[src/rtl/dff_bank_sched_if.sv]
// Purpose: requester-side bundle for the shared-register write scheduler.
// Ports: req/wdata driven by requesters (master); gnt/q/qbar/owner/valid/busy driven by the scheduler (slave).
// Latency/backpressure: none here; this is wiring only, timing lives in dff_bank_sched.
interface dff_bank_sched_if #(
  parameter int NREQ = 4,
  parameter int W    = 8
);
  localparam int IW = (NREQ > 1) ? $clog2(NREQ) : 1;

  logic [NREQ-1:0]   req;
  logic [NREQ*W-1:0] wdata;
  logic [NREQ-1:0]   gnt;
  logic [W-1:0]      q;
  logic [W-1:0]      qbar;
  logic [IW-1:0]     owner;
  logic              valid;
  logic              busy;

  modport master (
    output req, wdata,
    input  gnt, q, qbar, owner, valid, busy
  );

  modport slave (
    input  req, wdata,
    output gnt, q, qbar, owner, valid, busy
  );
endinterface

[src/rtl/dff_bank_sched.sv]
// Purpose: arbitrates NREQ writers onto one shared W-bit register, one-cycle gnt per write, HOLD_CYC cool-down.
// Latency: req seen at edge N -> gnt during cycle N+1 -> q/owner/valid updated from cycle N+2; period 2+HOLD_CYC.
// Backpressure: requesters hold req/wdata until their gnt bit; dropping req early withdraws the request.
// Ports: clk, rst (sync, active-low), bus (slave modport: req, wdata in; gnt, q, qbar, owner, valid, busy out).
// Build option: DFF_BANK_SCHED_RR_EN selects round-robin arbitration; otherwise lowest index wins.
module dff_bank_sched #(
  parameter int NREQ     = 4,
  parameter int W        = 8,
  parameter int HOLD_CYC = 1
) (
  input  logic             clk,
  input  logic             rst,
  dff_bank_sched_if.slave  bus
);

  localparam int IW = (NREQ > 1) ? $clog2(NREQ) : 1;

  // Counter reload value; irrelevant when HOLD_CYC is 0 because HOLD is skipped.
  localparam logic [3:0] HOLD_LD = (HOLD_CYC > 0) ? 4'(HOLD_CYC - 1) : 4'd0;

  typedef enum logic [1:0] {
    IDLE  = 2'd0,
    GRANT = 2'd1,
    HOLD  = 2'd2
  } state_t;

  state_t          state;
  logic [IW-1:0]   sel;
  logic [3:0]      cnt;
  logic [W-1:0]    q_r;
  logic [IW-1:0]   owner_r;
  logic            valid_r;

  logic [IW-1:0]   win;
  logic            any_req;
  logic            sel_req;
  logic [NREQ-1:0] gnt_c;

  assign any_req = |bus.req;
  assign sel_req = bus.req[sel];

`ifdef DFF_BANK_SCHED_RR_EN
  // Round-robin pointer: index that gets first look on the next arbitration.
  logic [IW-1:0] ptr;
  logic [IW:0]   scan;

  // Scan from ptr upward with wrap. Iterating from the farthest offset down
  // lets the nearest set request overwrite earlier hits, so no found flag.
  always_comb begin
    win  = '0;
    scan = '0;
    for (int k = NREQ - 1; k >= 0; k--) begin
      scan = {1'b0, ptr} + (IW+1)'(k);
      if (scan >= (IW+1)'(NREQ))
        scan = scan - (IW+1)'(NREQ);
      if (bus.req[scan[IW-1:0]])
        win = scan[IW-1:0];
    end
  end
`else
  // Fixed priority: lowest set index wins, no history.
  always_comb begin
    win = '0;
    for (int i = NREQ - 1; i >= 0; i--) begin
      if (bus.req[i])
        win = IW'(i);
    end
  end
`endif

  always_ff @(posedge clk) begin
    if (!rst) begin
      state   <= IDLE;
      sel     <= '0;
      cnt     <= '0;
      q_r     <= '0;
      owner_r <= '0;
      valid_r <= 1'b0;
`ifdef DFF_BANK_SCHED_RR_EN
      ptr     <= '0;
`endif
    end else begin
      case (state)
        IDLE: begin
          if (any_req) begin
            sel   <= win;
            state <= GRANT;
          end
        end

        GRANT: begin
          if (sel_req) begin
            q_r     <= bus.wdata[int'(sel)*W +: W];
            owner_r <= sel;
            valid_r <= 1'b1;
`ifdef DFF_BANK_SCHED_RR_EN
            ptr     <= (int'(sel) == NREQ - 1) ? '0 : sel + 1'b1;
`endif
            if (HOLD_CYC == 0) begin
              state <= IDLE;
            end else begin
              cnt   <= HOLD_LD;
              state <= HOLD;
            end
          end else begin
            // Requester withdrew before being acknowledged: nothing is written.
            state <= IDLE;
          end
        end

        HOLD: begin
          if (cnt == 4'd0)
            state <= IDLE;
          else
            cnt <= cnt - 4'd1;
        end

        default: state <= IDLE;
      endcase
    end
  end

  // gnt is combinational so a withdrawal or a reset in the GRANT cycle
  // suppresses the acknowledge in that same cycle.
  always_comb begin
    gnt_c = '0;
    if ((state == GRANT) && sel_req && rst)
      gnt_c[sel] = 1'b1;
  end

  assign bus.gnt   = gnt_c;
  assign bus.q     = q_r;
  assign bus.qbar  = ~q_r;
  assign bus.owner = owner_r;
  assign bus.valid = valid_r;
  assign bus.busy  = (state != IDLE);

endmodule

[src/flat_wrapper.sv]
// flat-port wrapper written by rule: the top's interface ports become plain ports
module dff_bank_sched_flat 
#(
  parameter int NREQ     = 4,
  parameter int W        = 8,
  parameter int HOLD_CYC = 1
)
  (clk, rst, bus_req, bus_wdata, bus_gnt, bus_q, bus_qbar, bus_owner, bus_valid, bus_busy);
  dff_bank_sched_if #(.NREQ(NREQ), .W(W)) bus_i ();
  input  logic clk;
  input  logic rst;
  input wire logic [$bits(bus_i.req)-1:0] bus_req;
  input wire logic [$bits(bus_i.wdata)-1:0] bus_wdata;
  output wire logic [$bits(bus_i.gnt)-1:0] bus_gnt;
  output wire logic [$bits(bus_i.q)-1:0] bus_q;
  output wire logic [$bits(bus_i.qbar)-1:0] bus_qbar;
  output wire logic [$bits(bus_i.owner)-1:0] bus_owner;
  output wire logic [$bits(bus_i.valid)-1:0] bus_valid;
  output wire logic [$bits(bus_i.busy)-1:0] bus_busy;
  assign bus_i.req = bus_req;
  assign bus_i.wdata = bus_wdata;
  assign bus_gnt = bus_i.gnt;
  assign bus_q = bus_i.q;
  assign bus_qbar = bus_i.qbar;
  assign bus_owner = bus_i.owner;
  assign bus_valid = bus_i.valid;
  assign bus_busy = bus_i.busy;
  dff_bank_sched #(.NREQ(NREQ), .W(W), .HOLD_CYC(HOLD_CYC)) u_core (.clk(clk), .rst(rst), .bus(bus_i));
endmodule
[config.mk]
export PLATFORM = ihp-sg13g2
export DESIGN_NAME = dff_bank_sched_flat
export DESIGN_NICKNAME = d
export VERILOG_FILES = /design/src/rtl/dff_bank_sched_if.sv /design/src/rtl/dff_bank_sched.sv /design/src/flat_wrapper.sv
export SDC_FILE = /design/constraint.sdc
export NUM_CORES = 1
export LEC_CHECK = 0
export BUFFER_PORTS_ARGS = -buffer_cell sg13g2_buf_2
export CAP_MARGIN = 40
export CORE_MARGIN = 25
export CORE_UTILIZATION = 48
export DETAILED_ROUTE_END_ITERATION = 12
export PLACE_DENSITY_LB_ADDON = 0.08
export SLEW_MARGIN = 0
export SYNTH_ARGS = -nofsm -noshare
export SYNTH_HDL_FRONTEND = slang
export SYNTH_SLANG_ARGS = --single-unit
[constraint.sdc]
create_clock -name clk -period 1.3 [get_ports clk]
set_input_delay 0.13 -clock clk [delete_from_list [all_inputs] [get_ports clk]]
set_output_delay 0.13 -clock clk [all_outputs]
set_load 0.01 [all_outputs]
[ihp-sg13g2_excerpts/config.mk]
# Some lines of ihp-sg13g2/config.mk
# The design's config.mk overrides what is set with ?=.
export DONT_USE_CELLS += \
sg13g2_lgcp_1 \
sg13g2_sighold \
sg13g2_slgcp_1 \
sg13g2_dfrbp_2
export IO_PLACER_V ?= Metal2
export IO_PLACER_H ?= Metal3
export MIN_ROUTING_LAYER    ?= Metal2
export MAX_ROUTING_LAYER    ?= Metal5
[ihp-sg13g2_excerpts/tech.lef]
# Some lines of ihp-sg13g2/lef/sg13g2_tech.lef
LAYER Metal2
  TYPE ROUTING ;
  DIRECTION VERTICAL ;
  PITCH 0.48 ;
  WIDTH 0.20 ;
END Metal2
LAYER Metal3
  TYPE ROUTING ;
  DIRECTION HORIZONTAL ;
  PITCH 0.42 ;
  WIDTH 0.20 ;
END Metal3
LAYER Metal4
  TYPE ROUTING ;
  DIRECTION VERTICAL ;
  PITCH 0.48 ;
  WIDTH 0.20 ;
END Metal4
LAYER Metal5
  TYPE ROUTING ;
  DIRECTION HORIZONTAL ;
  PITCH 0.42 ;
  WIDTH 0.20 ;
END Metal5
# Some lines of ihp-sg13g2/lef/sg13g2_stdcell.lef
SITE CoreSite
  CLASS CORE ;
  SIZE 0.48 BY 3.78 ;
END CoreSite
[ihp-sg13g2_excerpts/setRC.tcl]
# Some lines of ihp-sg13g2/setRC.tcl
# kohm/um and pF/um, for estimates until the routed wires are extracted.
set_layer_rc -layer Metal2 -resistance 2.53519E-03 -capacitance 1.69121E-04
set_layer_rc -layer Metal3 -resistance 1.54329E-03 -capacitance 1.82832E-04
set_layer_rc -layer Metal4 -resistance 6.31424E-04 -capacitance 1.66454E-04
set_layer_rc -layer Metal5 -resistance 6.84051E-04 -capacitance 8.57431E-05
set_wire_rc -signal -resistance 2.07259E-03 -capacitance 1.73072E-04
set_wire_rc -clock -resistance 2.48603E-03 -capacitance 1.44812E-04
[ihp-sg13g2_excerpts/cells.lib]
/* Excerpt of the cell library that the flow read, with its values unchanged. Cells: for some kinds
   of gate, the type with the most instances after synthesis (run 1). Some cells of the worst setup
   path after layout (run 1) are included. Delay tables are given for some arcs of that path. Other
   cells, attributes and tables are omitted. */
/* ihp-sg13g2/lib/sg13g2_stdcell_typ_1p20V_25C.lib */
library (sg13g2_stdcell_typ_1p20V_25C) {
  delay_model : table_lookup;
  capacitive_load_unit (1,pf);
  leakage_power_unit : "1pW";
  time_unit : "1ns";
  voltage_unit : "1V";
  nom_temperature : 25;
  nom_voltage : 1.2;
  operating_conditions (sg13g2_stdcell_typ_1p20V_25C) {
    process : 1;
    temperature : 25;
    voltage : 1.2;
  }
  lu_table_template (TIMING_DELAY_7x7ds1) {
    variable_1 : input_net_transition;
    variable_2 : total_output_net_capacitance;
  }
  cell (sg13g2_a21oi_1) {
    area : 9.072;
    cell_leakage_power : 114.477;
    pin (Y) {
      direction : "output";
      function : "!((A1*A2)+B1)";
      max_capacitance : 0.3;
    }
    pin (A1) {
      direction : "input";
      capacitance : 0.00301392;
      rise_capacitance : 0.00298592;
      fall_capacitance : 0.00304192;
    }
    pin (A2) {
      direction : "input";
      capacitance : 0.00304949;
      rise_capacitance : 0.00309582;
      fall_capacitance : 0.00300316;
    }
    pin (B1) {
      direction : "input";
      capacitance : 0.00287829;
      rise_capacitance : 0.0029488;
      fall_capacitance : 0.00280779;
    }
  }
  cell (sg13g2_dfrbpq_1) {
    area : 48.9888;
    cell_leakage_power : 510.516;
    pin (Q) {
      direction : "output";
      function : "IQ";
      max_capacitance : 0.3;
      timing () {
        related_pin : "CLK";
        timing_sense : non_unate;
        timing_type : rising_edge;
        cell_rise (TIMING_DELAY_7x7ds1) {
          index_1 ("0.0186, 0.0966, 0.174, 0.3294, 0.6408, 1.263, 2.5074");
          index_2 ("0.001, 0.0234, 0.039, 0.0648, 0.108, 0.18, 0.3");
          values ( \
            "0.156312, 0.221556, 0.264872, 0.336742, 0.456284, 0.655461, 0.98727", \
            "0.193883, 0.259702, 0.303134, 0.374646, 0.494267, 0.693571, 1.02603", \
            "0.219552, 0.28525, 0.328671, 0.400172, 0.519756, 0.718981, 1.05283", \
            "0.258003, 0.323679, 0.367198, 0.438686, 0.558207, 0.75734, 1.0894", \
            "0.313349, 0.378983, 0.422406, 0.494019, 0.613563, 0.812697, 1.14462", \
            "0.389671, 0.455303, 0.498808, 0.570266, 0.689911, 0.889149, 1.22102", \
            "0.492522, 0.55849, 0.601935, 0.673454, 0.793027, 0.992345, 1.32417" \
          );
        }
      }
    }
    pin (CLK) {
      direction : "input";
      capacitance : 0.00276968;
      rise_capacitance : 0.00296935;
      fall_capacitance : 0.00253673;
    }
    pin (D) {
      direction : "input";
      capacitance : 0.00141962;
      rise_capacitance : 0.00140953;
      fall_capacitance : 0.00142972;
    }
    pin (RESET_B) {
      direction : "input";
      capacitance : 0.00508666;
      rise_capacitance : 0.00509659;
      fall_capacitance : 0.00507838;
    }
    ff (IQ,IQN) {
      clear : "RESET_B'";
      clocked_on : "CLK";
      next_state : "D";
    }
  }
  cell (sg13g2_inv_1) {
    area : 5.4432;
    cell_leakage_power : 63.0032;
    pin (Y) {
      direction : "output";
      function : "!(A)";
      max_capacitance : 0.3;
    }
    pin (A) {
      direction : "input";
      capacitance : 0.00286745;
      rise_capacitance : 0.0029192;
      fall_capacitance : 0.00281571;
    }
  }
  cell (sg13g2_nand2_1) {
    area : 7.2576;
    pin (Y) {
      direction : "output";
      function : "!(A*B)";
      max_capacitance : 0.3;
      timing () {
        related_pin : "A";
        timing_sense : negative_unate;
        timing_type : combinational;
        cell_fall (TIMING_DELAY_7x7ds1) {
          index_1 ("0.0186, 0.0966, 0.174, 0.3294, 0.6408, 1.263, 2.5074");
          index_2 ("0.001, 0.0234, 0.039, 0.0648, 0.108, 0.18, 0.3");
          values ( \
            "0.0301493, 0.124142, 0.187883, 0.29313, 0.469409, 0.762919, 1.25192", \
            "0.0529312, 0.165599, 0.230177, 0.335584, 0.511926, 0.805905, 1.2946", \
            "0.0657727, 0.201198, 0.27019, 0.377409, 0.55381, 0.84744, 1.33675", \
            "0.083334, 0.257155, 0.338092, 0.455491, 0.636576, 0.930417, 1.41947", \
            "0.108238, 0.339725, 0.442995, 0.58445, 0.789091, 1.09727, 1.58804", \
            "0.142924, 0.458353, 0.594399, 0.778627, 1.03151, 1.38982, 1.91688", \
            "0.191579, 0.617376, 0.80621, 1.05328, 1.38733, 1.84044, 2.47157" \
          );
        }
      }
    }
    pin (A) {
      direction : "input";
      capacitance : 0.00288593;
      rise_capacitance : 0.00292764;
      fall_capacitance : 0.00284422;
    }
    pin (B) {
      direction : "input";
      capacitance : 0.00297812;
      rise_capacitance : 0.00309603;
      fall_capacitance : 0.0028602;
    }
  }
  cell (sg13g2_nand3_1) {
    area : 9.072;
    cell_leakage_power : 87.1848;
    pin (Y) {
      direction : "output";
      function : "!(A*B*C)";
      max_capacitance : 0.3;
    }
    pin (A) {
      direction : "input";
      capacitance : 0.00287977;
      rise_capacitance : 0.00291574;
      fall_capacitance : 0.0028438;
    }
    pin (B) {
      direction : "input";
      capacitance : 0.00300949;
      rise_capacitance : 0.00311491;
      fall_capacitance : 0.00290407;
    }
    pin (C) {
      direction : "input";
      capacitance : 0.00297917;
      rise_capacitance : 0.00310025;
      fall_capacitance : 0.00285809;
    }
  }
  cell (sg13g2_o21ai_1) {
    area : 9.072;
    cell_leakage_power : 126.64;
    pin (Y) {
      direction : "output";
      function : "!((A1+A2)*B1)";
      max_capacitance : 0.3;
    }
    pin (A1) {
      direction : "input";
      capacitance : 0.00337155;
      rise_capacitance : 0.00346418;
      fall_capacitance : 0.00327892;
    }
    pin (A2) {
      direction : "input";
      capacitance : 0.0033406;
      rise_capacitance : 0.00352754;
      fall_capacitance : 0.00315366;
    }
    pin (B1) {
      direction : "input";
      capacitance : 0.00320963;
      rise_capacitance : 0.00329962;
      fall_capacitance : 0.00311964;
    }
  }
}
Yosys cells after proc, flatten, opt, wreduce, memory -nomap -nowiden
Cells that the tools add are included.

cells by class
  add/subtract/negate cells = 1
  $lt $le $gt $ge = 2
  equal/unequal tests = 6
  shifts and indexed selects = 1
  muxes and demuxes = 16
  bitwise gates (word level) = 1
  reduce and logical (&&, ||, !) cells = 12

operators by type and width
  kind                 count
  $shiftx 32x6->8      1
  $mux 2               7
  $mux 4               3
  $not 8->8            1
  $pmux 4 s2           1
  $ne 2x1->1 const B   3
  $pmux 2 s3           1
  $reduce_and 2->1     3
  $logic_not 4->1      1
  $reduce_bool 2->1    2
  $reduce_or 4->1      1
  $sub 4x1->4 const B  1
  $logic_and 1x1->1    3
  $lt 2x3->1 const B   1
  $reduce_and 3->1     1
  $bmux 1 s2           1
  $demux 1 s2          1
  $eq 2x1->1 const B   1
  $eq 2x2->1 const B   1
  $ge 2x1->1 const B   1
  $logic_not 2->1      1
  $mux 1               2
  $ne 2x2->1 const B   1

storage, ports and cells
  bits in registers = 19
  input port bits = 38
  output and inout bits = 24
  word-level logic and storage cells = 45

Logic depth before layout (Yosys ltp)
Gate-level depths: netlist (run 1).

  depth after elaboration = 5
  mapped depth = 7

Worst setup path after synthesis (run 1)
OpenSTA, ideal clock, no wires.

  path kind = register -> register
  start point = register u_core.sel[1]
  end point = register u_core.q_r[4], in the netlist u_core.bus.q[4]
  library setup time = 0.127 ns
  data arrival time = 0.783 ns
  required time = 1.173 ns
  path slack = 0.390 ns
  cell stages (with the launch flop) = 5
  buffers on the path = 1
  cells stage by stage = dfrbpq_1 buf_2 mux4_1 o21ai_1 a21oi_1

between the ends
  word-level cells in the longest chain between the ends = 3
  elaborated cells on any way between the ends = 4
  classes of those cells = 1 x shift; 2 x mux; 1 x reduce/logical

ends and longest elaborated chain
  element                                                  RTL line              text
  from (decl)                                              dff_bank_sched.sv:28  logic [IW-1:0] sel;
  from (signal assigned)                                   dff_bank_sched.sv:86  sel <= win;
  branches (longest 3 deep; another with $shiftx 32x6->8)  -
  to (signal assigned)                                     dff_bank_sched.sv:93  q_r <= bus.wdata[int'(sel)*W +: W];
  to (decl)                                                dff_bank_sched.sv:30  logic [W-1:0] q_r;

Parallel ways; which one is timed is not known. The select of a mux whose other input is x is not followed.
A chain may end at the register's enable or synchronous reset.

Worst setup path in the final report (run 1)
  start point = register u_core.sel[1]
  end point = output port bus_gnt[2]

between the ends
  word-level cells in the longest chain between the ends = 5
  elaborated cells on any way between the ends = 10
  classes of those cells = 2 x order compare; 5 x mux; 3 x reduce/logical

ends and longest elaborated chain
  element                                                                   RTL line                                      text
  $lt 2x3->1 (not written as such) (tied with other cells)                  dff_bank_sched.sv:128                         gnt_c[sel] = 1'b1;
  $logic_and 1x1->1 (not written as such) / $mux 1 (equally long branches)  dff_bank_sched.sv:128, dff_bank_sched.sv:40
  $mux 1 (not written as such) / $logic_and 1x1->1 (equally long branches)  dff_bank_sched.sv:128, dff_bank_sched.sv:127
  $demux 1 s2 / $logic_and 1x1->1 (equally long branches)                   dff_bank_sched.sv:128, dff_bank_sched.sv:127
  $mux 4 *                                                                  dff_bank_sched.sv:127                         if ((state == GRANT) && sel_req && rst)
  to (decl)                                                                 flat_wrapper.sv:14                            output wire logic [$bits(bus_i.gnt)-1:0] bus_gnt;

Every way passes the cells marked *; elsewhere a longest branch is shown, timed or not. The select of a mux whose other input is x is not followed.

Use of the excerpt's cells after synthesis (run 1)
instances and area
  cell type         count  total area (um2)
  dfrbpq_1          19     930.8
  a21oi_1           14     127.0
  o21ai_1           12     108.9
  inv_1             12     65.3
  nand3_1           11     99.8
  nand2_1           4      29.0
  other types (20)  51     827.4
  all cells         123    2188.2

Cell delays on the worst setup path of the routed design (run 1)
Extracted parasitics: loads include the wires, and delays are computed at the effective capacitance, not at the whole load.

start of the path
  path kind = register -> output
  launch clock arrival = 0.1936 ns

arcs
  cell type  timing arc  edges       wire delay to the input (ns)  slew at the input (ns)  fanout  load (pF)  cell delay (ns)  arrival at the output (ns)
  dfrbpq_1   CLK->Q      rise->rise  0.0000                        0.0606                  5       0.0185     0.2277           0.4213
  buf_1      A->X        rise->rise  0.0004                        0.0830                  7       0.0646     0.2572           0.6789
  nand2_1    A->Y        rise->fall  0.0006                        0.2670                  2       0.0121     0.1551           0.8345
  nor3_2     C->Y        fall->rise  0.0001                        0.1213                  1       0.0061     0.0983           0.9328
  buf_2      A->X        rise->rise  0.0001                        0.0881                  1       0.0139     0.1094           1.0423

end of the path
  data arrival time = 1.0426 ns
  required time = 1.1700 ns
  path slack = 0.1274 ns

==> results of run 1 <==
[layer usage]
layer	wire length (µm)	vias to the layer above
Metal1	-	628
Metal4	72	0
Metal3	2540	21
Metal2	2800	505
Metal5	0	-
[cell usage after synthesis, drive strengths merged]
cell type / number
o21ai: 12
a221oi: 1
inv: 12
nor4: 4
mux2: 2
nand3: 11
a21o: 1
nor3: 6
and3: 3
nand4: 3
nor2: 6
dfrbpq: 19
nor2b: 2
nand2: 4
a21oi: 14
tiehi: 1
or2: 1
buf: 9
nand2b: 4
mux4: 8
[area by class of cell]
cell class,count,area share
Multi-Input combinational cell,82,0.360
Clock inverter,1,0.00188
Sequential cell,19,0.321
Tie cell,19,0.0475
Inverter,12,0.0225
Timing Repair Buffer,76,0.232
Clock buffer,5,0.0156
[logic make-up after synthesis]
kind of cell | after synthesis
and+or+nand+nor | 44
other | 1
buffers and inverters | 21
DFF | 19
muxes | 10
AOI/OAI and AO/OA | 28
[per-stage QoR]
| step | power, mW | area (µm²) | utilization | setup slack (ns) |
|---|---|---|---|---|
| floorplan | 1.04 | 2320 | - | 0.390 |
| CTS | 1.33 | 2880 | 0.672 | 0.0112 |
| global placement | 1.12 | 2820 | 0.658 | 0.249 |
| global route | 1.38 | 2900 | 0.677 | 0.00656 |
| finish | 1.32 | 2900 | 0.677 | 0.127 |
| detailed placement | 1.13 | 2820 | 0.658 | 0.190 |
[report_power, final]
| group | internal [mW] | switching [mW] |
|---|---|---|
| combinational | 0.142 | 0.126 |
| sequential | 0.831 | 0.0160 |
| clock | 0.0789 | 0.129 |
| total | 1.05 | 0.271 |
[placed cells by master (no fill, tap or decap), types with 2 or more instances in the layout]
master / Yosys / routed
a21oi_1: 14 / 14
and3_2: 2 / 2
buf_1: 1 / 12
buf_2: 2 / 68
dfrbpq_1: 19 / 19
inv_1: 12 / 13
mux2_1: 2 / 2
mux4_1: 8 / 8
nand2_1: 4 / 4
nand2b_1: 4 / 4
nand3_1: 11 / 11
nand4_1: 3 / 3
nor2_1: 6 / 6
nor2b_1: 2 / 2
nor3_1: 4 / 4
nor3_2: 2 / 2
nor4_1: 2 / 2
nor4_2: 2 / 2
o21ai_1: 12 / 12
tiehi: 1 / 19
[critical path, delay by kind of cell (launching register included)]
family / cells / cell delay [ns]
buffers and inverters: 2 / 0.37
flip-flops: 1 / 0.23
AND/OR/NAND/NOR: 2 / 0.26
[worst paths after layout]
check,endpoint,depth (start not counted),startpoint
worst max-delay path,bus_gnt[2],4,u_core.sel[1]
worst min-delay path,u_core.sel[0],2,rst
worst max register to register,u_core.bus.q[1],7,u_core.sel[0]
worst min register to register,u_core.bus.owner[0],2,u_core.bus.owner[0]
[registers in the layout (all words and copies together) (netlist names)]
name / count
u_core.bus.valid: 1
u_core.sel: 2
u_core.bus.q: 8
u_core.bus.owner: 2
u_core.state: 2
u_core.cnt: 4
[repair_timing]
action,4_1_cts,5_1_grt
pin swaps,1,1
hold endpoints to repair,0,0
resized for setup,0,0
setup buffers,1,2
endpoints found under the setup margin,1,2
==> metrics.md, run 1 <==
| Metric | Value |
|---|---|
| Largest net degree at the start of global routing | 9 |
| Metal2 Track Usage GR | 0.132 |
| Worst-skew pair later-pin latency | 0.19 ns |
| Final GP Congestion | 0.564 |
| Hold Crit Class | in -> reg |
| Post-Syn Instances | 123 |
| Main area contributors after synthesis | dfrbpq_1, mux4_1, a21oi_1 |
| Final wirelength | 5420 µm |
| Layout cell share with drive strength beyond 1 | 0.350 |
| Critical path, cell by cell | buf_1 > nand2_1 > nor3_2 > buf_2 |
| Outcome | finished clean |
| Clk root buf | buf_2 |
| Post-layout min period | 1.17 ns |
| Final Hold Viols | 0 |
| Post-synth top area cell | dfrbpq_1 |
| Max FO, Critical Path | 7 |
| Leakage | 101 nW |
| Simple-gate share of the synthesized area | 0.201 |
| Layout area overhead | 32.7% |
| Initial antenna violation count | 0 |
| I/O pin cnt | 62 |
| Row count | 17 |
| Startpoint types | flop |
| Vias post-DR | 1154 |
| Cell Area, Synth | 0.00219 mm² |
| Global-route wire length before repair | 8150 µm |
| Gr busiest metal | Metal2 |
| Cells after DPL | 205 |
| Tapcells | 0 |
| Die area | 0.0138 mm² |
| Proportion of synthesized area in mux cells | 0.156 |
| Finish-stage setup viols | 0 |
| Fill cells | 226 |
| Largest stage delay on the critical path | 0.26 ns |
| Sink Count | 19 |
| Wire length per cell | 25.3 µm |
| Slew Limit Fails | 0 |
| Seq/Total Area, Yosys | 0.425 |
| Post-synthesis xor/xnor area fraction | 0 |
| Yosys cell types | 26 |
| Total CTS buffers | 5 |
| DRC violations left | 0 |
| GRT Total Usage | 0.0546 |
| Sequential Area | 931 µm² |
| Syn. warnings | 1 |
| Non-Filler Instances | 214 |
| Detailed Place HPWL | 4570 µm |
| Max-fanout violation count | 0 |
| Initial DRC Count | 62 |
| Max rail drop VDD | 0.00164 V |
| Worst slew pin tran | 0.267 ns |
| Multi-input logic area | 0.00105 mm² |
| WS Path Type | reg -> out |
| Max Root-Sink Buffers | 2 |
| TritonRoute pass-1 iters | 4 |
| Syn avg cell area | 17.8 µm² |
| Reg clk slew, reported paths | 0.06 ns |
| Hold_ws | 0.123 ns |
| Reg2reg setup slack | 0.17 ns |
| # diodes | 0 |
| Global route overflow | 0 |
| Port Buf Inserts | 61 |
| WP data required | 1.17 ns |
| Metal4 Usage GRT | 0 |
| Core area | 0.00429 mm² |
| GR Layer Usage Metal3 | 0.0908 |
| H-tree depth | 2 |
| Arr. time, crit path | 1.04 ns |
| Max-Cap Viols | 0 |
| Max transition margin | 0.894 |
| Post-route ant nets | 0 |
| Hold buffer count at CTS | 0 |
| Fmax | 0.853 GHz |
| Total Neg Setup Slack | 0 ns |
| Vias in the first global route | 1227 |
| Skew final | 0.00767 ns |
| Crit end category | output pin |
| FF+latch count, synth | 19 |
| PwrDens | 456 mW/mm² |
| Yosys top cell area share | 0.425 |
| CP max stage cell | buf_1 |
| Die X | 118 µm |
| Largest family of logic cells by synthesized area | simple AND/OR/NAND/NOR gates |
| Die Ht | 118 µm |
| Part of the cycle the worst path needs | 0.902 |
| Compound-Gate Fraction of Synth Area | 0.120 |
| Final net count | 253 |
| Initial Util | 0.510 |
| RSZ-0062 raised after global routing | false |
| Vias per cell | 5.39 |
| CTS tree | built |
(Power assumes the default switching activity.)
==> run 2: changes to the inputs <==
--- a/config.mk
+++ b/config.mk
@@ -10,7 +10,9 @@
 export CORE_MARGIN = 25
 export CORE_UTILIZATION = 48
 export DETAILED_ROUTE_END_ITERATION = 12
+export GPL_ROUTABILITY_DRIVEN = 1
 export PLACE_DENSITY_LB_ADDON = 0.08
+export RECOVER_POWER = 25
 export SLEW_MARGIN = 0
 export SYNTH_ARGS = -nofsm -noshare
 export SYNTH_HDL_FRONTEND = slang
==> run 2 against run 1 <==
  * Die area unchanged
  * First-iteration DRC count rose by 9.7%
  * Setup slack worse by 0.0087 ns
  * Global-route usage did not move
  * Non-clock buffer count unchanged
  * Flip-flop and latch count stayed put
  * Sequential power hardly changed
  * Highest routed layer unchanged
  * Sequential share of layout area up 0.20 points
==> metrics.md, run 2 (same netlist as run 1, synthesis figures left out) <==
| Metric | Value |
|---|---|
| Core Util, Final | 0.673 (was 0.677) |
| Die area | 0.0138 mm² (unchanged) |
| Detailed Place HPWL | 4570 µm (unchanged) |
| Clk root buf | buf_2 (unchanged) |
| H-tree depth | 2 (unchanged) |
| Max FFs per register | 8 (unchanged) |
| Row count | 17 (unchanged) |
| Part of the cycle the worst path needs | 0.909 (was 0.902) |
| Global route overflow | 0 (unchanged) |
| Largest net degree at the start of global routing | 9 (unchanged) |
| Startpoint types | flop (unchanged) |
| Max transition margin | 0.893 (was 0.894) |
| Design Area, Final | 0.00288 mm² (was 0.00290 mm²) |
| Layout area overhead | 31.8% (was 32.7%) |
| GRT Total Usage | 0.0546 (unchanged) |
| Total CTS buffers | 5 (unchanged) |
| Max rail drop VDD | 0.00164 V (about the same) |
| Sink Count | 19 (unchanged) |
| Initial Util | 0.510 (unchanged) |
| Reg clk slew, reported paths | 0.06 ns (about the same) |
| Worst-skew pair later-pin latency | 0.19 ns (about the same) |
| Final GP Congestion | 0.564 (unchanged) |
| Vias in the first global route | 1227 (unchanged) |
| Fmax | 0.847 GHz (was 0.853 GHz) |
| CTS tree | built (unchanged) |
| Metal2 WL | 2820 µm (was 2800 µm) |
| Metal3 WL post-DR | 2540 µm (about the same) |
| Most common cell after layout, fill and taps aside | buf_2 (unchanged) |
| Outcome | finished clean (unchanged) |
| RSZ-0062 raised after global routing | false (unchanged) |
| Max FO, Critical Path | 7 (unchanged) |
| Post-CTS Resized | 0 (unchanged) |
| Slew Limit Fails | 0 (unchanged) |
| Tapcells | 0 (unchanged) |
| Hold Crit Class | in -> reg (unchanged) |
| TritonRoute pass-1 iters | 4 (unchanged) |
| Non-Filler Instances | 214 (unchanged) |
| WS Path Type | reg -> out (unchanged) |
| Max-fanout violation count | 0 (unchanged) |
| DRC violations left | 0 (unchanged) |
| Power Total | 1.32 mW (about the same) |
| Layout cell share with drive strength beyond 1 | 0.304 (was 0.350) |
| Port Buf Inserts | 61 (unchanged) |
| Max-Cap Viols | 0 (unchanged) |
| PwrDens | 457 mW/mm² (was 456 mW/mm²) |
| Die X | 118 µm (unchanged) |
| Max Root-Sink Buffers | 2 (unchanged) |
| Initial antenna violation count | 0 (unchanged) |
| Leakage | 100 nW (was 101 nW) |
| Crit end category | output pin (unchanged) |
| Finish-stage setup viols | 0 (unchanged) |
| Post-route ant nets | 0 (unchanged) |
| Vias post-DR | 1157 (was 1154) |
| Die Ht | 118 µm (unchanged) |
| WP data required | 1.17 ns (about the same) |
| Final wirelength | 5420 µm (about the same) |
| Post-layout min period | 1.18 ns (was 1.17 ns) |
| Wire length per cell | 25.3 µm (about the same) |
| Metal4 WL post-DR | 51 µm (was 72 µm) |
| Initial DRC Count | 68 (was 62) |
| Total Neg Setup Slack | 0 ns (unchanged) |
| Worst slew pin tran | 0.268 ns (was 0.267 ns) |
| Core area | 0.00429 mm² (unchanged) |
| Cells after DPL | 205 (unchanged) |
| Placed instance area | 0.00282 mm² (unchanged) |
| Arr. time, crit path | 1.05 ns (was 1.04 ns) |
| I/O pin cnt | 62 (unchanged) |
| Global-route wire length before repair | 8150 µm (unchanged) |
| Skew final | 0.00672 ns (was 0.00767 ns) |
| Final net count | 253 (unchanged) |
| # diodes | 0 (unchanged) |
| Vias per cell | 5.41 (was 5.39) |
| Most frequent cells in the layout | buf_2, buf_1, dfrbpq_1, tiehi, a21oi_1 (was buf_2, dfrbpq_1, tiehi) |
| Final Hold Viols | 0 (unchanged) |
| Fill cells | 229 (was 226) |
-- run 2: routing by layer --
metal | global-route usage | part of all wire
Metal4 | 0 | 0.0094
Metal3 | 0.0908 | 0.47
Metal2 | 0.132 | 0.52
Metal5 | 0 | 0
-- run 2: worst max-delay path, stage by stage (launching register included) --
cell and delay (ns):
dfrbpq_1 0.23, buf_1 0.26, nand2_1 0.16, nor3_2 0.10, buf_2 0.11
-- run 2: stage by stage --
step	hold slack (ns)	worst slack (ns)
6_report	0.121	0.119
5_1_grt	0.106	0.00656
4_1_cts	0.115	0.0112
3_5_place_dp	0.292	0.190
2_1_floorplan	0.220	0.390
3_3_place_gp	0.282	0.249
-- run 2: final timing paths --
check                              to  slack [ns]  cells after the start                start
setup / recovery           bus_gnt[2]        0.12                      4        u_core.sel[1]
hold reg to reg   u_core.bus.owner[0]        0.30                      2  u_core.bus.owner[0]
setup reg to reg      u_core.bus.q[1]        0.16                      7        u_core.sel[0]
hold / removal          u_core.sel[0]        0.12                      2                  rst
-- run 2: final cells by class --
cell class	instances	area, µm²	share of cell area
multi-input cells	82	1050	0.362
inverters	12	65.3	0.0226
clock buffers	5	45.4	0.0157
flip-flops and latches	19	931	0.323
tie cells	19	138	0.0478
repair buffers	76	655	0.227
clock inverters	1	5.44	0.00189
-- run 2: where the power goes --
group          internal [mW]  switching, mW
Combinational          0.138          0.126
Clock                 0.0788          0.128
Sequential             0.831         0.0158
Total                   1.05          0.270
-- run 2: timing repair --
item,4_1_cts,5_1_grt
setup endpoints to repair,1,2
setup buffers,1,2
pin swaps,1,1
hold buffers,0,0
==> run 3: changes to the inputs <==
--- a/config.mk
+++ b/config.mk
@@ -7,7 +7,6 @@
 export LEC_CHECK = 0
 export BUFFER_PORTS_ARGS = -buffer_cell sg13g2_buf_2
 export CAP_MARGIN = 40
-export CORE_MARGIN = 25
 export CORE_UTILIZATION = 48
 export DETAILED_ROUTE_END_ITERATION = 12
 export GPL_ROUTABILITY_DRIVEN = 1
==> run 3 against run 2 <==
  * Non-clock buffer count shrank 1
  * Clock-buffer cell count unchanged
  * Largest power group unchanged
  * Combinational power about the same
  * Critical path depth up 1
  * Die area shrank 24%
  * Critical endpoint is now bus_gnt[0]
  * Flip-flop and latch count unchanged
  * Largest cell class unchanged
  * Register-to-register slack better by 0.04 ns
  * Clock power barely moved
  * Core utilization fell by 0.40 points
  * Hold slack is essentially flat
  * Final cell count shrank 0.47%
==> metrics.md, run 3 (same netlist as run 1, synthesis figures left out) <==
| Metric | Value |
|---|---|
| Fmax | 0.844 GHz (was 0.847 GHz) |
| Post-layout min period | 1.18 ns (about the same) |
| Initial Util | 0.507 (was 0.510) |
| Final Hold Viols | 0 (unchanged) |
| Startpoint types | flop (unchanged) |
| Die Ht | 103 µm (was 118 µm) |
| Final net count | 252 (was 253) |
| Outcome | finished clean (unchanged) |
| Largest stage delay on the critical path | 0.25 ns (was 0.26 ns) |
| Arr. time, crit path | 1.05 ns (about the same) |
| Most frequent cells in the layout | buf_2, buf_1, tiehi (was buf_2, buf_1, dfrbpq_1, tiehi, a21oi_1) |
| Core area | 0.00432 mm² (was 0.00429 mm²) |
| Detailed Place HPWL | 4180 µm (was 4570 µm) |
| Max rail drop VDD | 0.00470 V (was 0.00164 V) |
| Sink Count | 19 (unchanged) |
| CP top delay family | flip-flops (was buffers and inverters) |
| CTS tree | built (unchanged) |
| WP data required | 1.17 ns (about the same) |
| Vias in the first global route | 1233 (was 1227) |
| Max FFs per register | 8 (unchanged) |
| Critical path, cell by cell | mux2_1 > nand3_1 > buf_4 > nor4_2 > buf_2 (was buf_1 > nand2_1 > nor3_2 > buf_2) |
| Vias post-DR | 1148 (was 1157) |
| Crit end category | output pin (unchanged) |
| Part of the cycle the worst path needs | 0.911 (was 0.909) |
| Design Area, Final | 0.00289 mm² (was 0.00288 mm²) |
| Clock share of power | 0.157 (about the same) |
| Hold buffer count at CTS | 0 (unchanged) |
| Placed instance area | 0.00283 mm² (was 0.00282 mm²) |
| Largest net degree at the start of global routing | 9 (unchanged) |
| Vias per cell | 5.39 (was 5.41) |
| TritonRoute pass-1 iters | 4 (unchanged) |
| Net Sw Power | 0.271 mW (was 0.270 mW) |
| Max-fanout violation count | 0 (unchanged) |
| Slew Limit Fails | 0 (unchanged) |
| CP max stage cell | dfrbpq_2 (was buf_1) |
| Port Buf Inserts | 61 (unchanged) |
| Crit path buffers/inverters | 2 (unchanged) |
| Total CTS buffers | 5 (unchanged) |
| Worst-skew pair later-pin latency | 0.19 ns (about the same) |
| Die area | 0.0105 mm² (was 0.0138 mm²) |
| Wire length per cell | 23.8 µm (was 25.3 µm) |
| Row count | 17 (unchanged) |
| GRT Total Usage | 0.0703 (was 0.0546) |
| Initial antenna violation count | 0 (unchanged) |
| Layout area overhead | 32.0% (was 31.8%) |
| PwrDens | 457 mW/mm² (about the same) |
| Max transition margin | 0.918 (was 0.893) |
| I/O pin cnt | 62 (unchanged) |
| Max-Cap Viols | 0 (unchanged) |
| Skew final | 0.00726 ns (was 0.00672 ns) |
| WS Path Type | reg -> out (unchanged) |
| Leakage | 104 nW (was 100 nW) |
| Non-Filler Instances | 213 (was 214) |
| Global route overflow | 0 (unchanged) |
| Final wirelength | 5070 µm (was 5420 µm) |
| Layout cell share with drive strength beyond 1 | 0.315 (was 0.304) |
| Most common cell after layout, fill and taps aside | buf_2 (unchanged) |
| Tapcells | 0 (unchanged) |
| H-tree depth | 2 (unchanged) |
| Internal power | 1.05 mW (about the same) |
| Cells after DPL | 206 (was 205) |
| Global-route wire length before repair | 7960 µm (was 8150 µm) |
| Die X | 103 µm (was 118 µm) |
| Hold Crit Class | in -> reg (unchanged) |
| Post-route ant nets | 0 (unchanged) |
| Initial DRC Count | 102 (was 68) |
| Clk root buf | buf_2 (unchanged) |
| Reg clk slew, reported paths | 0.06 ns (about the same) |
| Worst slew pin tran | 0.205 ns (was 0.268 ns) |
| Seq pwr share | 0.645 (was 0.643) |
| Sw Ratio | 0.205 (about the same) |
| Final GP Congestion | 0.601 (was 0.564) |
| DRC violations left | 0 (unchanged) |
| Max FO, Critical Path | 8 (was 7) |
| Finish-stage setup viols | 0 (unchanged) |
| # diodes | 0 (unchanged) |
| Max Root-Sink Buffers | 2 (unchanged) |
| Combinational share of power | 0.198 (was 0.200) |
[run 3: changes by cell type in the layout (fill, tap and decap cells not counted), sizes merged]
cell / previous run / this run
buf: 81 / 80
[run 3: layout make-up]
cell class / count / area, µm²
clock buffers: 5 / 45.4
clock inverters: 1 / 5.44
fillers: 221 / 1430
inverters: 12 / 65.3
multi-input cells: 82 / 1050
flip-flops and latches: 19 / 933
tie cells: 19 / 138
repair buffers: 75 / 653
[run 3: path summary, 6_finish.rpt]
path | from | endpoint | slack [ns] | cells past startpoint
worst max-delay path | u_core.sel[0] | bus_gnt[0] | 0.12 | 5
worst max register to register | u_core.sel[0] | u_core.bus.q[1] | 0.20 | 5
worst min-delay path | rst | u_core.cnt[3] | 0.12 | 3
worst min register to register | u_core.cnt[3] | u_core.cnt[3] | 0.29 | 2
[run 3: tightest hold or removal path, cell delays in order]
cell and delay [ns]:
buf_2 0.08, nand2_1 0.04, nor4_1 0.03
[run 3: per-stage QoR]
step | worst slack, ns | power, mW | util | hold slack (ns) | TNS, ns
floorplan | 0.390 | 1.04 | - | 0.220 | 0
global placement | 0.210 | 1.12 | 0.655 | 0.285 | 0
detailed placement | 0.170 | 1.13 | 0.655 | 0.276 | 0
CTS | 0.0116 | 1.33 | 0.667 | 0.115 | 0
global route | -0.0000665 | 1.38 | 0.669 | 0.108 | -0.0000665
finish | 0.116 | 1.32 | 0.669 | 0.122 | 0
[run 3: what timing repair did]
action / CTS / global route
setup endpoints to repair: 3 / 4
gates resized for setup: 1 / 6
pin swaps: 0 / 1
setup buffers: 0 / 1
[run 3: layer usage]
layer	track usage	routed length (µm)
Metal2	0.180	2620
Metal3	0.111	2350
Metal4	0	104
Metal5	0	0
[run 3: power groups by stage]
stage | Combinational (mW) | Clock, mW | Sequential [mW]
final | 0.262 | 0.207 | 0.852
after CTS | 0.263 | 0.213 | 0.852
after global placement | 0.256 | 0 | 0.864
after detailed placement | 0.262 | 0 | 0.865
after global routing | 0.286 | 0.242 | 0.853
after floorplan | 0.175 | 0 | 0.862
